--- config.mk ---
export PLATFORM = ihp-sg13g2
export DESIGN_NAME = fwd_hazard_unit
export DESIGN_NICKNAME = d
export VERILOG_FILES = /design/src/rtl/mips_pipe_pkg.sv /design/src/rtl/fwd_match.sv /design/src/rtl/fwd_hazard_unit.sv
export SDC_FILE = /design/constraint.sdc
export NUM_CORES = 1
export LEC_CHECK = 0
export BUFFER_PORTS_ARGS = -buffer_cell sg13g2_buf_2
export CAP_MARGIN = 10
export CELL_PAD_IN_SITES_DETAIL_PLACEMENT = 1
export CELL_PAD_IN_SITES_GLOBAL_PLACEMENT = 1
export CORE_MARGIN = 20
export CORE_UTILIZATION = 44
export CTS_BUF_LIST = sg13g2_buf_8 sg13g2_buf_16
export CTS_CLUSTER_SIZE = 4
export DETAILED_ROUTE_END_ITERATION = 8
export PLACE_DENSITY = 0.87
export SLEW_MARGIN = 20
export SYNTH_ARGS = -nofsm -noshare
export SYNTH_HDL_FRONTEND = slang
export SYNTH_SLANG_ARGS = --single-unit
--- constraint.sdc ---
create_clock -name clk -period 1.73 [get_ports clk]
set_input_delay 0.519 -clock clk [delete_from_list [all_inputs] [get_ports clk]]
set_output_delay 0.519 -clock clk [all_outputs]
set_load 0.01 [all_outputs]
--- src/rtl/mips_pipe_pkg.sv ---
// Shared types and constants for the MIPS32 pipeline hazard logic.
// haz_entry_t carries one in-flight instruction's destination info through the shadow pipeline.
package mips_pipe_pkg;

  localparam int ADDR_W_DEF = 5;
  // Upper bound on ADDR_W; narrower addresses are zero-extended into entries.
  localparam int ADDR_W_MAX = 8;
  localparam int FWD_RF     = 0;

  typedef struct packed {
    logic                  valid;
    logic [ADDR_W_MAX-1:0] rd;
    logic                  wr;
    logic                  ld;
  } haz_entry_t;

endpackage

--- src/rtl/fwd_match.sv ---
// Priority encoder: selects the youngest tracked stage (k>=1) whose destination matches src_i.
// Combinational; loads in stages younger than LOAD_READY cannot supply data and are skipped.
module fwd_match
  import mips_pipe_pkg::*;
#(
  parameter int DEPTH      = 3,
  parameter int ADDR_W     = ADDR_W_DEF,
  parameter int LOAD_READY = 2,
  parameter int SEL_W      = $clog2(DEPTH)
) (
  input  haz_entry_t [DEPTH-1:1] stage_i,
  input  logic [ADDR_W-1:0]      src_i,
  input  logic                   src_vld_i,
  output logic [SEL_W-1:0]       sel_o
);

  logic [ADDR_W_MAX-1:0] src_ext;

  assign src_ext = ADDR_W_MAX'(src_i);

  // Scan oldest to youngest so the lowest matching index is the one left in sel_o.
  always_comb begin
    sel_o = SEL_W'(FWD_RF);
    for (int k = DEPTH-1; k >= 1; k--) begin
      if (src_vld_i && stage_i[k].valid && stage_i[k].wr && (stage_i[k].rd != '0) &&
          (stage_i[k].rd == src_ext) && !(stage_i[k].ld && (k < LOAD_READY))) begin
        sel_o = SEL_W'(k);
      end
    end
  end

endmodule

--- src/rtl/fwd_hazard_unit.sv ---
// Forwarding + load-use hazard unit: a shadow pipeline of in-flight destinations drives EX operand
// selects and the ID stall, 0-cycle combinational outputs. Defining HAZ_PERF_EN adds stall_cnt/fwd_cnt.
module fwd_hazard_unit
  import mips_pipe_pkg::*;
#(
  parameter int DEPTH      = 3,
  parameter int ADDR_W     = ADDR_W_DEF,
  parameter int LOAD_READY = 2,
  parameter int SEL_W      = $clog2(DEPTH)
) (
  input  logic              clk,
  input  logic              reset,
  input  logic              id_valid,
  input  logic [ADDR_W-1:0] id_rs1,
  input  logic [ADDR_W-1:0] id_rs2,
  input  logic              id_rs1_used,
  input  logic              id_rs2_used,
  input  logic [ADDR_W-1:0] id_rd,
  input  logic              id_reg_write,
  input  logic              id_mem_read,
  input  logic              stall_ext,
  input  logic              flush,
  output logic [SEL_W-1:0]  fwd_a,
  output logic [SEL_W-1:0]  fwd_b,
  output logic              stall_id
`ifdef HAZ_PERF_EN
  ,
  output logic [31:0]       stall_cnt,
  output logic [31:0]       fwd_cnt
`endif
);

  haz_entry_t [DEPTH-1:0] stage_q, stage_d;
  logic [ADDR_W-1:0]      rs1_q, rs1_d, rs2_q, rs2_d;
  logic                   rs1_used_q, rs1_used_d, rs2_used_q, rs2_used_d;
  logic [ADDR_W_MAX-1:0]  id_rs1_ext, id_rs2_ext;
  logic                   ld_hit;

  assign id_rs1_ext = ADDR_W_MAX'(id_rs1);
  assign id_rs2_ext = ADDR_W_MAX'(id_rs2);

  // Loads still short of LOAD_READY cannot forward yet, so a dependent ID instruction must wait.
  always_comb begin
    ld_hit = 1'b0;
    for (int j = 0; j < LOAD_READY-1; j++) begin
      if (stage_q[j].valid && stage_q[j].ld && stage_q[j].wr && (stage_q[j].rd != '0) &&
          ((id_rs1_used && (stage_q[j].rd == id_rs1_ext)) ||
           (id_rs2_used && (stage_q[j].rd == id_rs2_ext)))) begin
        ld_hit = 1'b1;
      end
    end
  end

  assign stall_id = id_valid && !flush && ld_hit;

  always_comb begin
    stage_d    = stage_q;
    rs1_d      = rs1_q;
    rs2_d      = rs2_q;
    rs1_used_d = rs1_used_q;
    rs2_used_d = rs2_used_q;
    if (!stall_ext) begin
      for (int i = DEPTH-1; i >= 1; i--) begin
        stage_d[i] = stage_q[i-1];
      end
      stage_d[0] = '0;
      rs1_d      = '0;
      rs2_d      = '0;
      rs1_used_d = 1'b0;
      rs2_used_d = 1'b0;
      if (id_valid && !stall_id && !flush) begin
        stage_d[0].valid = 1'b1;
        stage_d[0].rd    = ADDR_W_MAX'(id_rd);
        stage_d[0].wr    = id_reg_write;
        stage_d[0].ld    = id_mem_read;
        rs1_d            = id_rs1;
        rs2_d            = id_rs2;
        rs1_used_d       = id_rs1_used;
        rs2_used_d       = id_rs2_used;
      end
    end
  end

  always_ff @(posedge clk or negedge reset) begin
    if (!reset) begin
      stage_q    <= '0;
      rs1_q      <= '0;
      rs2_q      <= '0;
      rs1_used_q <= 1'b0;
      rs2_used_q <= 1'b0;
    end else begin
      stage_q    <= stage_d;
      rs1_q      <= rs1_d;
      rs2_q      <= rs2_d;
      rs1_used_q <= rs1_used_d;
      rs2_used_q <= rs2_used_d;
    end
  end

  fwd_match #(
    .DEPTH     (DEPTH),
    .ADDR_W    (ADDR_W),
    .LOAD_READY(LOAD_READY),
    .SEL_W     (SEL_W)
  ) u_match_a (
    .stage_i  (stage_q[DEPTH-1:1]),
    .src_i    (rs1_q),
    .src_vld_i(stage_q[0].valid && rs1_used_q),
    .sel_o    (fwd_a)
  );

  fwd_match #(
    .DEPTH     (DEPTH),
    .ADDR_W    (ADDR_W),
    .LOAD_READY(LOAD_READY),
    .SEL_W     (SEL_W)
  ) u_match_b (
    .stage_i  (stage_q[DEPTH-1:1]),
    .src_i    (rs2_q),
    .src_vld_i(stage_q[0].valid && rs2_used_q),
    .sel_o    (fwd_b)
  );

`ifdef HAZ_PERF_EN
  logic [31:0] stall_cnt_q, fwd_cnt_q;

  always_ff @(posedge clk or negedge reset) begin
    if (!reset) begin
      stall_cnt_q <= '0;
      fwd_cnt_q   <= '0;
    end else if (!stall_ext) begin
      if (stall_id) begin
        stall_cnt_q <= stall_cnt_q + 32'd1;
      end
      if ((fwd_a != '0) || (fwd_b != '0)) begin
        fwd_cnt_q <= fwd_cnt_q + 32'd1;
      end
    end
  end

  assign stall_cnt = stall_cnt_q;
  assign fwd_cnt   = fwd_cnt_q;
`endif

endmodule

==> Word-level counts from Yosys, hierarchy flattened <==
Cells that the tools add are included.
W data, S select, Z words.
{ "word_totals": {"word_cells": 68, "input_bits": 24, "ff_bits": 44} }
{ "op_classes": {"muxes": 10, "reduce_logical": 37, "n_eq_ne": 6} }
{ "op_table": {"columns": ["cell", "n"], "rows": [
  ["$eq A8 B5 Y1", 6],
  ["$logic_and A1 B1 Y1", 30],
  ["$reduce_bool A8 Y1", 3],
  ["$mux W11", 1],
  ["$mux W5", 2],
  ["$mux W2", 4],
  ["$logic_not A1 Y1", 3],
  ["$mux W1", 3],
  ["$logic_or A1 B1 Y1", 1]
]} }

==> Longest topological paths before layout <==
Gate-level depths: netlist of the first run.
{ "depth": {"word_depth": 10, "depth_mapped": 5} }

==> Cells and area by module <==
Synthesis of the first run repeated with hierarchy kept, for this count alone.
{ "hier_totals": {"cells_unflattened": 259, "hier_area_um2": 4265.2} }
{ "by_module_without_submodules": {"columns": ["module", "area_per_inst_um2", "cells_each", "n_inst"], "rows": [
  ["fwd_hazard_unit", 3622.9, 205, 1],
  ["fwd_match", 321.1, 27, 2]
]} }

==> Worst setup path after synthesis of the first run <==
Ideal clock, no wire load.
{ "synth_timing": {"path_type": "input to output", "start": "input id_rs1[1]", "end": "output stall_id", "stages": 5, "path_buffers": 1, "setup_slack_ps": 21, "arrival_ps": 1190, "path_cell_list": "xor2_1 nor4_1 a22oi_1 buf_1 nor3_1"} }
{ "synth_between": {"elab_chain_len": 6} }
{ "synth_lines": {"columns": ["element", "line_no", "text"], "rows": [
  ["start: declaration", "fwd_hazard_unit.sv:14", "input logic [ADDR_W-1:0] id_rs1,"],
  ["$eq A8 B5 Y1", "fwd_hazard_unit.sv:47", "((id_rs1_used && (stage_q[j].rd == id_rs1_ext)) ||"],
  ["$logic_and A1 B1 Y1", "fwd_hazard_unit.sv:47", null],
  ["$logic_or A1 B1 Y1", "fwd_hazard_unit.sv:47", null],
  ["$logic_and A1 B1 Y1", "fwd_hazard_unit.sv:46", "if (stage_q[j].valid && stage_q[j].ld && stage_q[j].wr && (stage_q[j].rd != '0) &&"],
  ["$mux W1", "fwd_hazard_unit.sv:46", null],
  ["$logic_and A1 B1 Y1", "fwd_hazard_unit.sv:54", "assign stall_id = id_valid && !flush && ld_hit;"],
  ["end: declaration", "fwd_hazard_unit.sv:25", "output logic stall_id"]
]} }
Every way passes these cells.

==> Final worst setup path of the first run <==
{ "layout_timing": {"start": "input id_rs1[0]", "end": "output stall_id"} }
Same word-level chain as after synthesis.

==> results of run 1 <==
==> worst max-delay path: cells and delay by family <==
family	cells	cell delay, ns
simple gates	2	0.27
buf+inv	2	0.17
compound gates	1	0.15
xor+xnor	1	0.11
==> power groups by stage <==
stage,registers (uW),logic (uW),clock network [uW]
finish,1300,274,612
global route,1310,298,658
CTS,1300,268,623
detailed placement,1300,264,0
global placement,1300,251,0
floorplan,1270,201,0
==> timing repair <==
item	CTS	global route
pin swaps	1	2
setup endpoints to repair	1	3
setup buffers	0	1
hold buffers	0	0
endpoints found under the hold margin	0	0
gates resized for setup	1	4
==> final timing paths <==
kind	start	end	slack [ns]	depth (start not counted)
worst min register to register	stage_q[23]	stage_q[23]	0.32	1
worst min-delay path	stage_q[23]	stage_q[23]	0.32	1
max in group asynchronous	reset	rs1_used_q	0.70	3
worst max-delay path	id_rs1[0]	stall_id	-0.01	6
min in group asynchronous	reset	rs2_q[1]	0.59	1
worst max register to register	stage_q[3]	rs1_q[3]	0.12	8
==> registers in the layout, summed over array words and instances, names as in the netlist <==
| signal | cells |
|---|---|
| stage_q | 23 |
| rs2_used_q | 1 |
| rs1_used_q | 1 |
| rs2_q | 5 |
| rs1_q | 5 |
==> Yosys cell counts (all sizes together), types with 2 or more instances <==
cell type,count
and2,20
xor2,18
nor3,22
nand2,2
buf,12
xnor2,12
a21o,40
mux2,15
nand3,2
nor2,3
dfrbpq,35
nand4,4
nand2b,2
inv,20
nor4,8
==> cells by family after synthesis <==
| kind of cell | count (synthesis) |
|---|---|
| and+or+nand+nor | 66 |
| AOI/OAI and AO/OA | 42 |
| DFF | 35 |
| buffers and inverters | 32 |
| xor gates and xnor gates | 30 |
| muxes | 15 |
==> metrics by stage <==
stage                     TNS [ns]  util [%]  setup slack [ns]  total power [uW]  std cells
after floorplan                  0         -            0.0212              1480        220
after CTS                        0      51.8           0.00852              2190        276
after global placement           0      48.8            0.0267              1550        262
after detailed placement   -0.0375      48.8           -0.0125              1570        262
after global routing        -0.222      52.4           -0.0290              2260        277
final                      -0.0104      52.4           -0.0104              2180        277
==> layout make-up <==
type	instances	area (um^2)	share of cell area, %
flip-flops and latches	35	1710	38.8
inverters	20	109	2.46
repair buffers	55	452	10.2
multi-input cells	153	1910	43.2
clock buffers	9	212	4.80
clock inverters	5	27.2	0.615
==> routing by layer <==
layer / GRT usage, % / part of all wire, % / vias to the layer above
Metal1: - / - / 888
Metal2: 16.3 / 54 / 811
Metal3: 9.91 / 44 / 34
Metal4: 0 / 2.0 / 0
Metal5: 0 / 0 / -
==> run summary, run 1 <==
The smallest hold slack is around 0.32 ns. In the synthesized netlist the dominant register cell turns out to be sg13g2_dfrbpq_1. The number of pins with negative max-slew slack in the final report came out at 0. Measured against its own limit, the worst slew margin works out to about nine tenths. The slowest stage cell on the critical path is sg13g2_nor4_2. The synthesized design contains 35 register bits.

The net count of the finished layout is 298. The number of levels the H-tree was split into is 3. The class of the most critical setup path is input pin to output port. The overall via count from detail_route is 1733. A synthesized cell averages 17.6 um^2. The power per cell area is 493 nW/um^2. The signal on the critical path passes through buf_2 > xor2_1 > nor4_2 > a22oi_1 > nor3_2 > buf_2. The leakage power is 0.241 uW. Once routing completed, OpenROAD measured the worst setup slack at -0.0104 ns. The simple-gate portion of the synthesized area is 16.1%. The HPWL after detailed placement came out at 5.94 mm.

Once detail routing completed, the nets flagged for antenna violations numbered 0. The total area inside the core boundary comes to approximately 8400 um^2. For this run, the number of Yosys warnings is 1. The sum of routed wire segments on Metal2 is 4.17 mm.

The proportion of synthesized chip area in sequential cells is 44.4%. Of the post-synthesis cell area, the dominant cell type holds 44.4%. After detailed routing, the average wire length per cell comes to 28.1 um.

The transition at the pin with the smallest max-transition slack is 0.261 ns. The routed wire length came out at approximately 8 mm. Sorting the synthesized cells by area gives the leading types as sg13g2_dfrbpq_1 44%, sg13g2_a21o_1 13%, sg13g2_xor2_1 6.8%. The classification of the worst-slack hold path is flip-flop to flip-flop. STA classifies the critical path startpoint as an input pin. Summed over all nets, wire length on Metal3 after detailed routing comes to roughly 3.5 mm.

Net switching is 19.2% of the power. The tree is rooted in a sg13g2_buf_8. The die footprint is 17900 um^2. The cell area after placement is approximately 4100 um^2.

The maximum root-to-sink buffer count came out at 2. The final reports fail on negative setup slack. The net switching power figure came out at between 400 and 500 uW. The period utilization is 101%. The number of buffers created by CTS came out at 9. The detailed router finished its first iteration with 70 violations. The delay contributed by the slowest stage of the critical path is 0.15 ns.

The part of the power in registers is 59.4%. The gate count after technology mapping came out at 220. Leaving out fill and tap cells, the most frequent cell in the layout is sg13g2_a21o_1. The die width came out at 134 um. Summed over all instances, the cell type with the most area after synthesis is sg13g2_dfrbpq_1.

TritonCTS built the clock tree. The aggregate global-route resource usage is 6.34%. The number of violations of the max-capacitance limit came out at 0.

The tap cell count came out at 0. The layout filler cell count is between 600 and 700. Data on the critical path is required at its endpoint by 1.21 ns. The number of iterations in the first detailed-routing pass is 4.

The I/O pin count is 29. The pin count of the biggest net entering global routing came out at 9. The worst setup path is captured at an output port.

Counting stages on the worst path, the most repeated cell is sg13g2_buf_2. The area of all placed cells without fillers is 4420 um^2. The compound-gate portion of the synthesized area came out at 13.7%. The netlist area before placement came out at 3860 um^2. The number of library cell types mapped by synthesis is 24. The final weighted congestion of routability-driven global placement came out at 0.525.

For the worst-skew pair, the clock arrives at the later sink with an insertion delay of 0.17 ns. The detailed-route vias per instance is 6.26. Summing the areas of all xor and xnor instances in the mapped netlist gives 11.3% of the synthesized area. Setup violations remaining at the end of the flow were counted as 1.

The final critical path time including I/O delays and setup came out at 1.74 ns. For the worst setup path, the data arrival time is 1.22 ns. The library cells used most frequently in the layout, excluding fill and tap cells, are 40 x sg13g2_a21o_1, 35 x sg13g2_dfrbpq_1, 29 x sg13g2_buf_2. The maximum fanout count along the critical path came out at 2. Internal power comes to around 1800 uW.

The combinational family with the most area after synthesis is simple AND/OR/NAND/NOR gates. The max-fanout violation count is 0. Compared with the post-synthesis result, the final layout area differs by 14.5%. The number of design rule violations left after detail routing is 0. The height of the die came out at about 130 um. The part of the total power dissipated in the clock network came out at 28.1%. For this design, the sink count on the clock tree is 35. The post-CTS clock slew at the launch and capture registers of the worst setup and hold paths came out at roughly 0.03 ns. The number of failing hold endpoints at the final stage came out at 0. The post-synth net total is between 200 and 250. Global routing finished with a remaining overflow of 0. Wire segments on Metal4 add up to between 150 and 200 um in the final route. The number of diodes added for antenna fixing came out at 0. The maximum operating frequency is approximately 0.57 GHz. The flow ran to the end, but the final reports show violations. The row count is 24. The combinational group share of total power is 12.6%. The fraction of synthesized area in multiplexers is between 7 and 8%.

The global-route wire length before repair came out at 12.3 mm. The count of input and output buffers is 28. The initial antenna violation count came out at 0. The via count of the first global-routing pass is 1889. Clock skew on the completed layout was measured at 0.00295 ns. The post-route netlist has 15.9% of its cells at a drive strength greater than 1. The starting density of the core came out at 45.7%.

The maximum vdd ir drop came out at 3.10 mV.
Power figures use the tool's default switching activity.
==> run 2: changes to the inputs <==
ABC_AREA = 1   (was not set)
PLACE_DENSITY = 0.9   (was 0.87)
==> run 2 against run 1 <==
The flow now finishes without violations. Die area down 4.4%. Sequential power fell by 8%. Power decreased by 9.1%. Sequential cell count unchanged. Critical path depth rose by 2. Non-clock buffer count down 9. Design area is 6.6% lower. Count of clock-buffer cells in the layout unchanged. Area after synthesis shrank 6.2%. Critical endpoint unchanged. Highest routed layer unchanged.
==> run summary, run 2 <==
The per-instance average area after synthesis is 14.7 um^2 (-16%). The startpoint identified for the worst hold timing path is rs1_used_q. The main flop type after synthesis is sg13g2_dfrbpq_1.

The starting density of the core came to 46.2% (+0.46 points). The worst setup path is captured at an output port. The aggregate global-route resource usage came to 6.10% (-0.24 points). The number of logic stages on the critical path including buffering came out at 8 (+2). TritonCTS built the clock tree. The maximum root-to-sink buffer count came to 2 (unchanged). Tracing the worst setup path back leads to its startpoint at id_rs1[1]. The overall via count from detail_route is 1705 (-1.6%).

In the post-synthesis netlist, the cell with the most instances is sg13g2_nand2_1. The post-route setup TNS is 0 ns (+0.0104 ns). The delay contributed by the slowest stage of the critical path was 0.10 ns (-0.05 ns). The pin count of the biggest net entering global routing is 9 (unchanged). The leakage power came to 0.217 uW (-9.9%). The netlist area before placement came out at 3620 um^2 (-6.2%). The number of violations of the max-capacitance limit came out at 0 (unchanged). In the layout the commonest cells are 63 x sg13g2_nand2_1, 35 x sg13g2_dfrbpq_1, 29 x sg13g2_buf_2. The number of failing hold endpoints at the final stage is 0 (unchanged). The die width is 131 um (-2.2%). The aggregate global routing overflow is 0 (unchanged). The run finished with clean final reports. sg13g2_dfrbpq_1 takes more of the synthesized area than any other cell. The final antenna-violating net count came to 0 (unchanged). The most frequent cell on the critical path is sg13g2_buf_2. The maximum operating frequency came to 0.598 GHz (+4.2%). The proportion of synthesized chip area in sequential cells came out at 47.3% (+2.9 points). The maximum vdd ir drop was 3.32 mV (+7.2%).

The maximum fanout count along the critical path came out at 2 (unchanged). The sequential standard cell area is 1710 um^2 (unchanged). The startpoint identified for the worst register-to-register timing path is stage_q[6]. The number of design rule violations left after detail routing is 0 (unchanged). By count the netlist is led by 63 x sg13g2_nand2_1, 35 x sg13g2_dfrbpq_1, 25 x sg13g2_nand3_1, 20 x sg13g2_inv_1, 13 x sg13g2_o21ai_1. The share of cells above drive strength 1 came out at 21.5% (+5.7 points). The setup slack after layout came out at 0.0591 ns (+0.0695 ns). The buffering stage count on the worst path with inverters included came to 2 (unchanged). The final critical path time including I/O delays and setup came out at 1.67 ns (-0.0695 ns). The number of library cell types mapped by synthesis is 29 (+21%). The number of buffers created by CTS is 9 (unchanged). The transition at the pin with the smallest max-transition slack came out at 0.236 ns (-0.0253 ns). The HPWL after detailed placement is 5.78 mm (-2.7%). The critical path in this run is classified as input pin to output port. Ranked by flip-flop count, first place goes to stage_q. The normalized max-slew margin is 90.6% (+1.0 points). The number of pins with negative max-slew slack in the final report came out at 0 (unchanged).

The number of synthesized register bits came out at 35 (unchanged). The final weighted congestion of routability-driven global placement is 0.525 (about the same). The signal on the critical path passes through buf_2 > xor2_1 > nor2_1 > nand3_1 > nand2_1 > nand2_2 > nor3_2 > buf_2. The number of DRC violations after detailed-routing iteration 0 came out at 70 (unchanged). The height of the die came out at 131 um (-2.2%).

The I/O pin count came to 29 (unchanged). The classification of the worst-slack hold path is flip-flop to flip-flop. The die footprint is 17100 um^2 (-4.4%).

The worst path arrival time came out at 1.15 ns (-0.07 ns). The global-route wire length before repair is 11.5 mm (-6.5%). The placeable core region is 7850 um^2 (-7.1%). The hold-fix buffer count after cts came out at 0 (unchanged).

The number of diodes added for antenna fixing came to 0 (unchanged). The smallest hold slack came out at 0.293 ns (-0.0243 ns). The number of iterations in the first detailed-routing pass is 4 (unchanged). The top cell type's share of synthesized area came to 47.3% (+2.9 points). The number of flip-flops under the largest register name was 23 (unchanged).

The worst clock skew came to 0.00398 ns (+0.00103 ns). The period utilization is 96.6% (-4.0 points). The tap cell count was 0 (unchanged). Sorting the synthesized cells by area gives the leading types as sg13g2_dfrbpq_1 47%, sg13g2_nand2_1 13%, sg13g2_nand3_1 6.3%. The count of input and output buffers is 28 (unchanged). The post-CTS clock slew at the launch and capture registers of the worst setup and hold paths is 0.03 ns (about the same). The number of sinks driven by the clock tree came out at 35 (unchanged).

The number of setup violations in the final report is 0 (-1). The area of the multi-input gates is 1620 um^2 (-15%). The cell class contributing the biggest share of worst-path delay is simple AND/OR/NAND/NOR gates. The total of warnings raised by yosys came out at 1 (unchanged). The detailed-route vias per instance came out at 5.74 (-8.2%). Among all stages on the critical path, the largest delay is contributed by sg13g2_xor2_1. The initial antenna violation count came out at 0 (unchanged). The cell count of the worst reg-to-reg path came to 9 (+1). The number of cells on the worst hold path came out at 2 (+1). The power per cell area is 480 nW/um^2 (-2.6%). The detailed-route wire length per cell came out at 24.1 um (-14%).

The insertion delay to the later sink of the worst-skew pair came out at 0.17 ns (about the same). The number of nets in the layout came to 318 (+6.7%). The post-synth net total came out at 271 (+11%). The setup slack on the worst flop-to-flop path came out at 0.51 ns (+0.39 ns).

The worst slack at placement is 0.0672 ns (+0.0796 ns). Leaving out fill and tap cells, the most frequent cell in the layout is sg13g2_nand2_1. The worst setup path is launched from an input pin. The share of the core filled with cells in the final layout is 52.6% (+0.27 points).

In the final layout, the registers with the most flip-flops are stage_q: 23 flops, rs1_q: 5 flops, rs2_q: 5 flops. The layout filler cell count is 581 (-3.5%). The cell sitting at the root of the clock tree is a sg13g2_buf_8. The via count of the first global-routing pass is 1861 (-1.5%). The max-fanout violation count is 0 (unchanged). The routed wire length came to 7.15 mm (-8.1%). The number of levels the H-tree was split into came out at 3 (unchanged). The required time reported for the critical path endpoint came to 1.21 ns (about the same).

The gate count after technology mapping came out at 247 (+12%). The layout-stage area growth over the synthesis result came out at 14.0%. The row count is 23 (-4.2%).
==> run 2: power by group <==
part / total [uW] / internal, uW / switching [uW]
logic: 165 / 74.5 / 90.4
clock network: 615 / 390 / 225
registers: 1200 / 1160 / 38.8
total: 1980 / 1630 / 354
==> run 2: cell families (layout without fill, tap and decap cells) <==
logic type / count (synthesis) / count (layout) / share of synthesized area, %
and+or+nand+nor: 137 / 137 / 32.2
xor gates and xnor gates: 14 / 14 / 5.61
DFF: 35 / 35 / 47.3
muxes: 1 / 1 / 0.501
AOI/OAI and AO/OA: 23 / 23 / 6.26
buffers and inverters: 37 / 87 / 8.11
==> run 2: cell type report <==
cell class / count / area share [%]
Sequential cell: 35 / 41.5
Multi-Input combinational cell: 175 / 39.2
Timing Repair Buffer: 46 / 9.36
Clock buffer: 9 / 5.14
Inverter: 27 / 4.13
Clock inverter: 5 / 0.659
==> run 2: stage by stage <==
stage / instance area (um^2) / cells / total power, uW
floorplan: 3620 / 247 / 1310
global placement: 3890 / 283 / 1370
detailed placement: 3890 / 283 / 1380
CTS: 4130 / 297 / 2000
global route: 4130 / 297 / 2050
finish: 4130 / 297 / 1980
==> run 2: what timing repair did <==
action | 4_1_cts | 5_1_grt
endpoints found under the setup margin | 0 | 1
gates resized for setup | 0 | 1
setup buffers | 0 | 0
hold endpoints to repair | 0 | 0
==> run 2: routing by layer <==
layer / up-vias / track usage, % / wire [um]
Metal1: 918 / - / -
Metal2: 776 / 15.9 / 3970
Metal4: 0 / 0 / 54
Metal5: - / 0 / 0
Metal3: 11 / 9.33 / 3130
==> run 2: worst paths after layout <==
check                         endpoint
max                           stall_id
min                         rs1_used_q
max reg2reg                   rs1_q[3]
min reg2reg                 rs1_used_q
max in group asynchronous  stage_q[23]
min in group asynchronous   stage_q[1]
==> run 2: worst register-to-register path, delay by kind of cell, from the launching register on <==
| family | cells | stage delay [ns] |
|---|---|---|
| buffers and inverters | 2 | 0.31 |
| and+or+nand+nor | 6 | 0.38 |
| xor gates and xnor gates | 1 | 0.15 |
| DFF | 1 | 0.26 |
==> run 3: changes to the inputs <==
SETUP_SLACK_MARGIN = 0.5   (was not set)
==> run 3 against run 2 <==
The run now ends with negative setup slack unresolved. Critical path depth unchanged. Wire length up 24%. Critical path type unchanged. Clock power up 2%. Global-route usage up 0.67 points. Combinational power up 25%. Utilization up 7.8 points. Non-clock buffer count up 16. Design area up 15%. Via count up 12%. Register-to-register slack worse by 0.40 ns. Maximum frequency down 4.0%.
==> run summary, run 3 (synthesis gave the netlist of run 2 again) <==
The buffering stage count on the worst path with inverters included came to 2 (unchanged). The aggregate global-route resource usage is 6.77% (+0.67 points). The worst path arrival time is 1.22 ns (+0.07 ns). The leakage power is 0.192 uW (-12%). The number of pins with negative max-slew slack in the final report came out at 0 (unchanged). Traced cell by cell, the critical path runs through buf_16 > xor2_1 > nor2_1 > nand3_1 > nand2_1 > nand2_2 > nor3_2 > buf_2. The number of diodes added for antenna fixing is 0 (unchanged).

TritonCTS built the clock tree. The pin count of the biggest net entering global routing is 9 (unchanged). The required time reported for the critical path endpoint came out at 1.21 ns (about the same).

The share of cells above drive strength 1 came out at 36.1% (+15 points). The die footprint is 17100 um^2 (unchanged). The maximum operating frequency came out at 0.575 GHz (-4.0%). The final antenna-violating net count came to 0 (unchanged). The flow ran to the end, but the final reports show violations.

The die width was 131 um (unchanged). The global-route wire length before repair is 12.8 mm (+12%). The layout-stage area growth over the synthesis result came out at 30.8%. The number of DRC violations after detailed-routing iteration 0 is 99 (+41%). The final weighted congestion of routability-driven global placement is 0.525 (+0.11%). The number of design rule violations left after detail routing came out at 0 (unchanged). The initial antenna violation count came out at 0 (unchanged).

The number of iterations in the first detailed-routing pass was 4 (unchanged). The count of input and output buffers came out at 28 (unchanged). The placeable core region came out at 7850 um^2 (unchanged). The setup slack after layout came out at -0.00977 ns (-0.0689 ns).

The tap cell count is 0 (unchanged). The final reports fail on negative setup slack. The number of violations of the max-capacitance limit is 0 (unchanged). The register with the most flip-flops is stage_q. The worst clock skew came out at 0.00345 ns (-0.000536 ns). The hold-fix buffer count after cts is 0 (unchanged). The number of flip-flops under the largest register name came out at 23 (unchanged).

The worst slack at placement is 0.0365 ns (-0.0306 ns). The maximum vdd ir drop came to 4.18 mV (+26%). The aggregate global routing overflow came out at 0 (unchanged). The number of buffers created by CTS came out at 9 (unchanged). STA classifies the critical path endpoint as an output port. The period utilization is 101% (+4.0 points). The number of setup violations in the final report is 2 (+2). Setup repair after global routing could not meet its margin everywhere.

The overall via count from detail_route is 1904 (+12%). The HPWL after detailed placement is 5.65 mm (-2.4%). The post-route setup TNS is -0.0168 ns (-0.0168 ns). The row count came out at 23 (unchanged). The height of the die is 131 um (unchanged). The starting density of the core was 46.2% (unchanged). The cell class contributing the biggest share of worst-path delay is simple AND/OR/NAND/NOR gates.

The largest registers in the layout are stage_q: 23 flops, rs1_q: 5 flops, rs2_q: 5 flops. The transition at the pin with the smallest max-transition slack is 0.289 ns (+0.0537 ns). The detailed-route wire length per cell came out at 28.4 um (+18%). The normalized max-slew margin was 88.5% (-2.1 points). The maximum root-to-sink buffer count came out at 2 (unchanged).

The sequential standard cell area was 1750 um^2 (+1.9%). The via count of the first global-routing pass was 1952 (+4.9%). The number of sinks driven by the clock tree is 35 (unchanged).

The smallest hold slack came out at 0.304 ns (+0.0111 ns). The layout filler cell count came out at 530 (-8.8%). The insertion delay to the later sink of the worst-skew pair is 0.17 ns (about the same). The I/O pin count is 29 (unchanged). The library cell used most frequently in the layout, excluding fill and tap cells, is sg13g2_nand2_1. The critical path is of the input pin to output port type.

The slowest stage of the critical path belongs to the cell sg13g2_xor2_1. The clock tree root driver cell is sg13g2_buf_8. The delay contributed by the slowest stage of the critical path is 0.11 ns (about the same). The number of failing hold endpoints at the final stage is 0 (unchanged).

The final critical path time including I/O delays and setup is 1.74 ns (+0.0689 ns). The detailed-route vias per instance is 6.08 (+6.0%). The post-CTS clock slew at the launch and capture registers of the worst setup and hold paths is 0.03 ns (about the same). The number of nets in the layout is 334 (+5.0%). The maximum fanout count along the critical path is 2 (unchanged).

The library cells used most frequently in the layout, excluding fill and tap cells, are 58 x sg13g2_nand2_1, 26 x sg13g2_buf_2, 25 x sg13g2_nand3_1. The power per cell area came out at 432 nW/um^2 (-10%). The area of the multi-input gates came to 1680 um^2 (+3.7%). The number of levels the H-tree was split into came out at 3 (unchanged). In this run the worst hold path is classified as flip-flop to flip-flop. The max-fanout violation count was 0 (unchanged). The routed wire length is 8.90 mm (+24%). STA classifies the critical path startpoint as an input pin.
run 3: changes by cell type in the layout (fill, tap and decap cells not counted), sizes merged:
cell  before  now
buf       55   71
run 3: path summary, 6_finish.rpt:
check | end | slack, ns | cells after the start | startpoint
max | stall_id | -0.01 | 8 | id_rs1[1]
min | rs1_used_q | 0.30 | 2 | rs1_used_q
max reg2reg | rs2_q[4] | 0.11 | 15 | stage_q[3]
min reg2reg | rs1_used_q | 0.30 | 2 | rs1_used_q
max in group asynchronous | rs2_q[2] | 0.77 | 3 | reset
min in group asynchronous | stage_q[1] | 0.57 | 1 | reset
run 3: layout make-up:
cell class,count,area share (%)
multi-input combinational,175,35.4
clock inverter,5,0.574
timing repair buffer,62,18.8
clock buffer,9,4.48
sequential,35,36.9
inverter,27,3.91
run 3: tightest hold or removal path, stage by stage (launching register included):
cell and delay (ns):
sg13g2_dfrbpq_1 0.18, sg13g2_nand2_1 0.04, sg13g2_nand2_1 0.04
run 3: timing repair:
action | in CTS | in global routing
setup endpoints to repair | 20 | 35
resized for setup | 51 | 25
setup buffers | 14 | 2
endpoints found under the hold margin | 0 | 0
pin swaps | 9 | 10
run 3: power by group:
| group | internal (uW) | switching, uW |
|---|---|---|
| Combinational | 98.7 | 108 |
| Sequential | 1170 | 41.8 |
| Clock | 390 | 234 |
run 3: metal layers:
layer | global-route usage, % | vias to the layer above | routed length (um)
Metal5 | 0 | - | 0
Metal4 | 0 | 0 | 235
Metal3 | 9.86 | 42 | 3590
Metal2 | 18.3 | 906 | 5070
Metal1 | - | 956 | -
run 3: stage by stage:
| step | utilization, % | cell area, um^2 | total power, uW | std cells |
|---|---|---|---|---|
| 3_5_place_dp | 49.6 | 3890 | 1380 | 283 |
| 3_3_place_gp | 49.6 | 3890 | 1370 | 283 |
| 4_1_cts | 57.6 | 4520 | 2030 | 311 |
| 2_1_floorplan | - | 3620 | 1310 | 247 |
| 6_report | 60.4 | 4740 | 2050 | 313 |
| 5_1_grt | 60.4 | 4740 | 2100 | 313 |
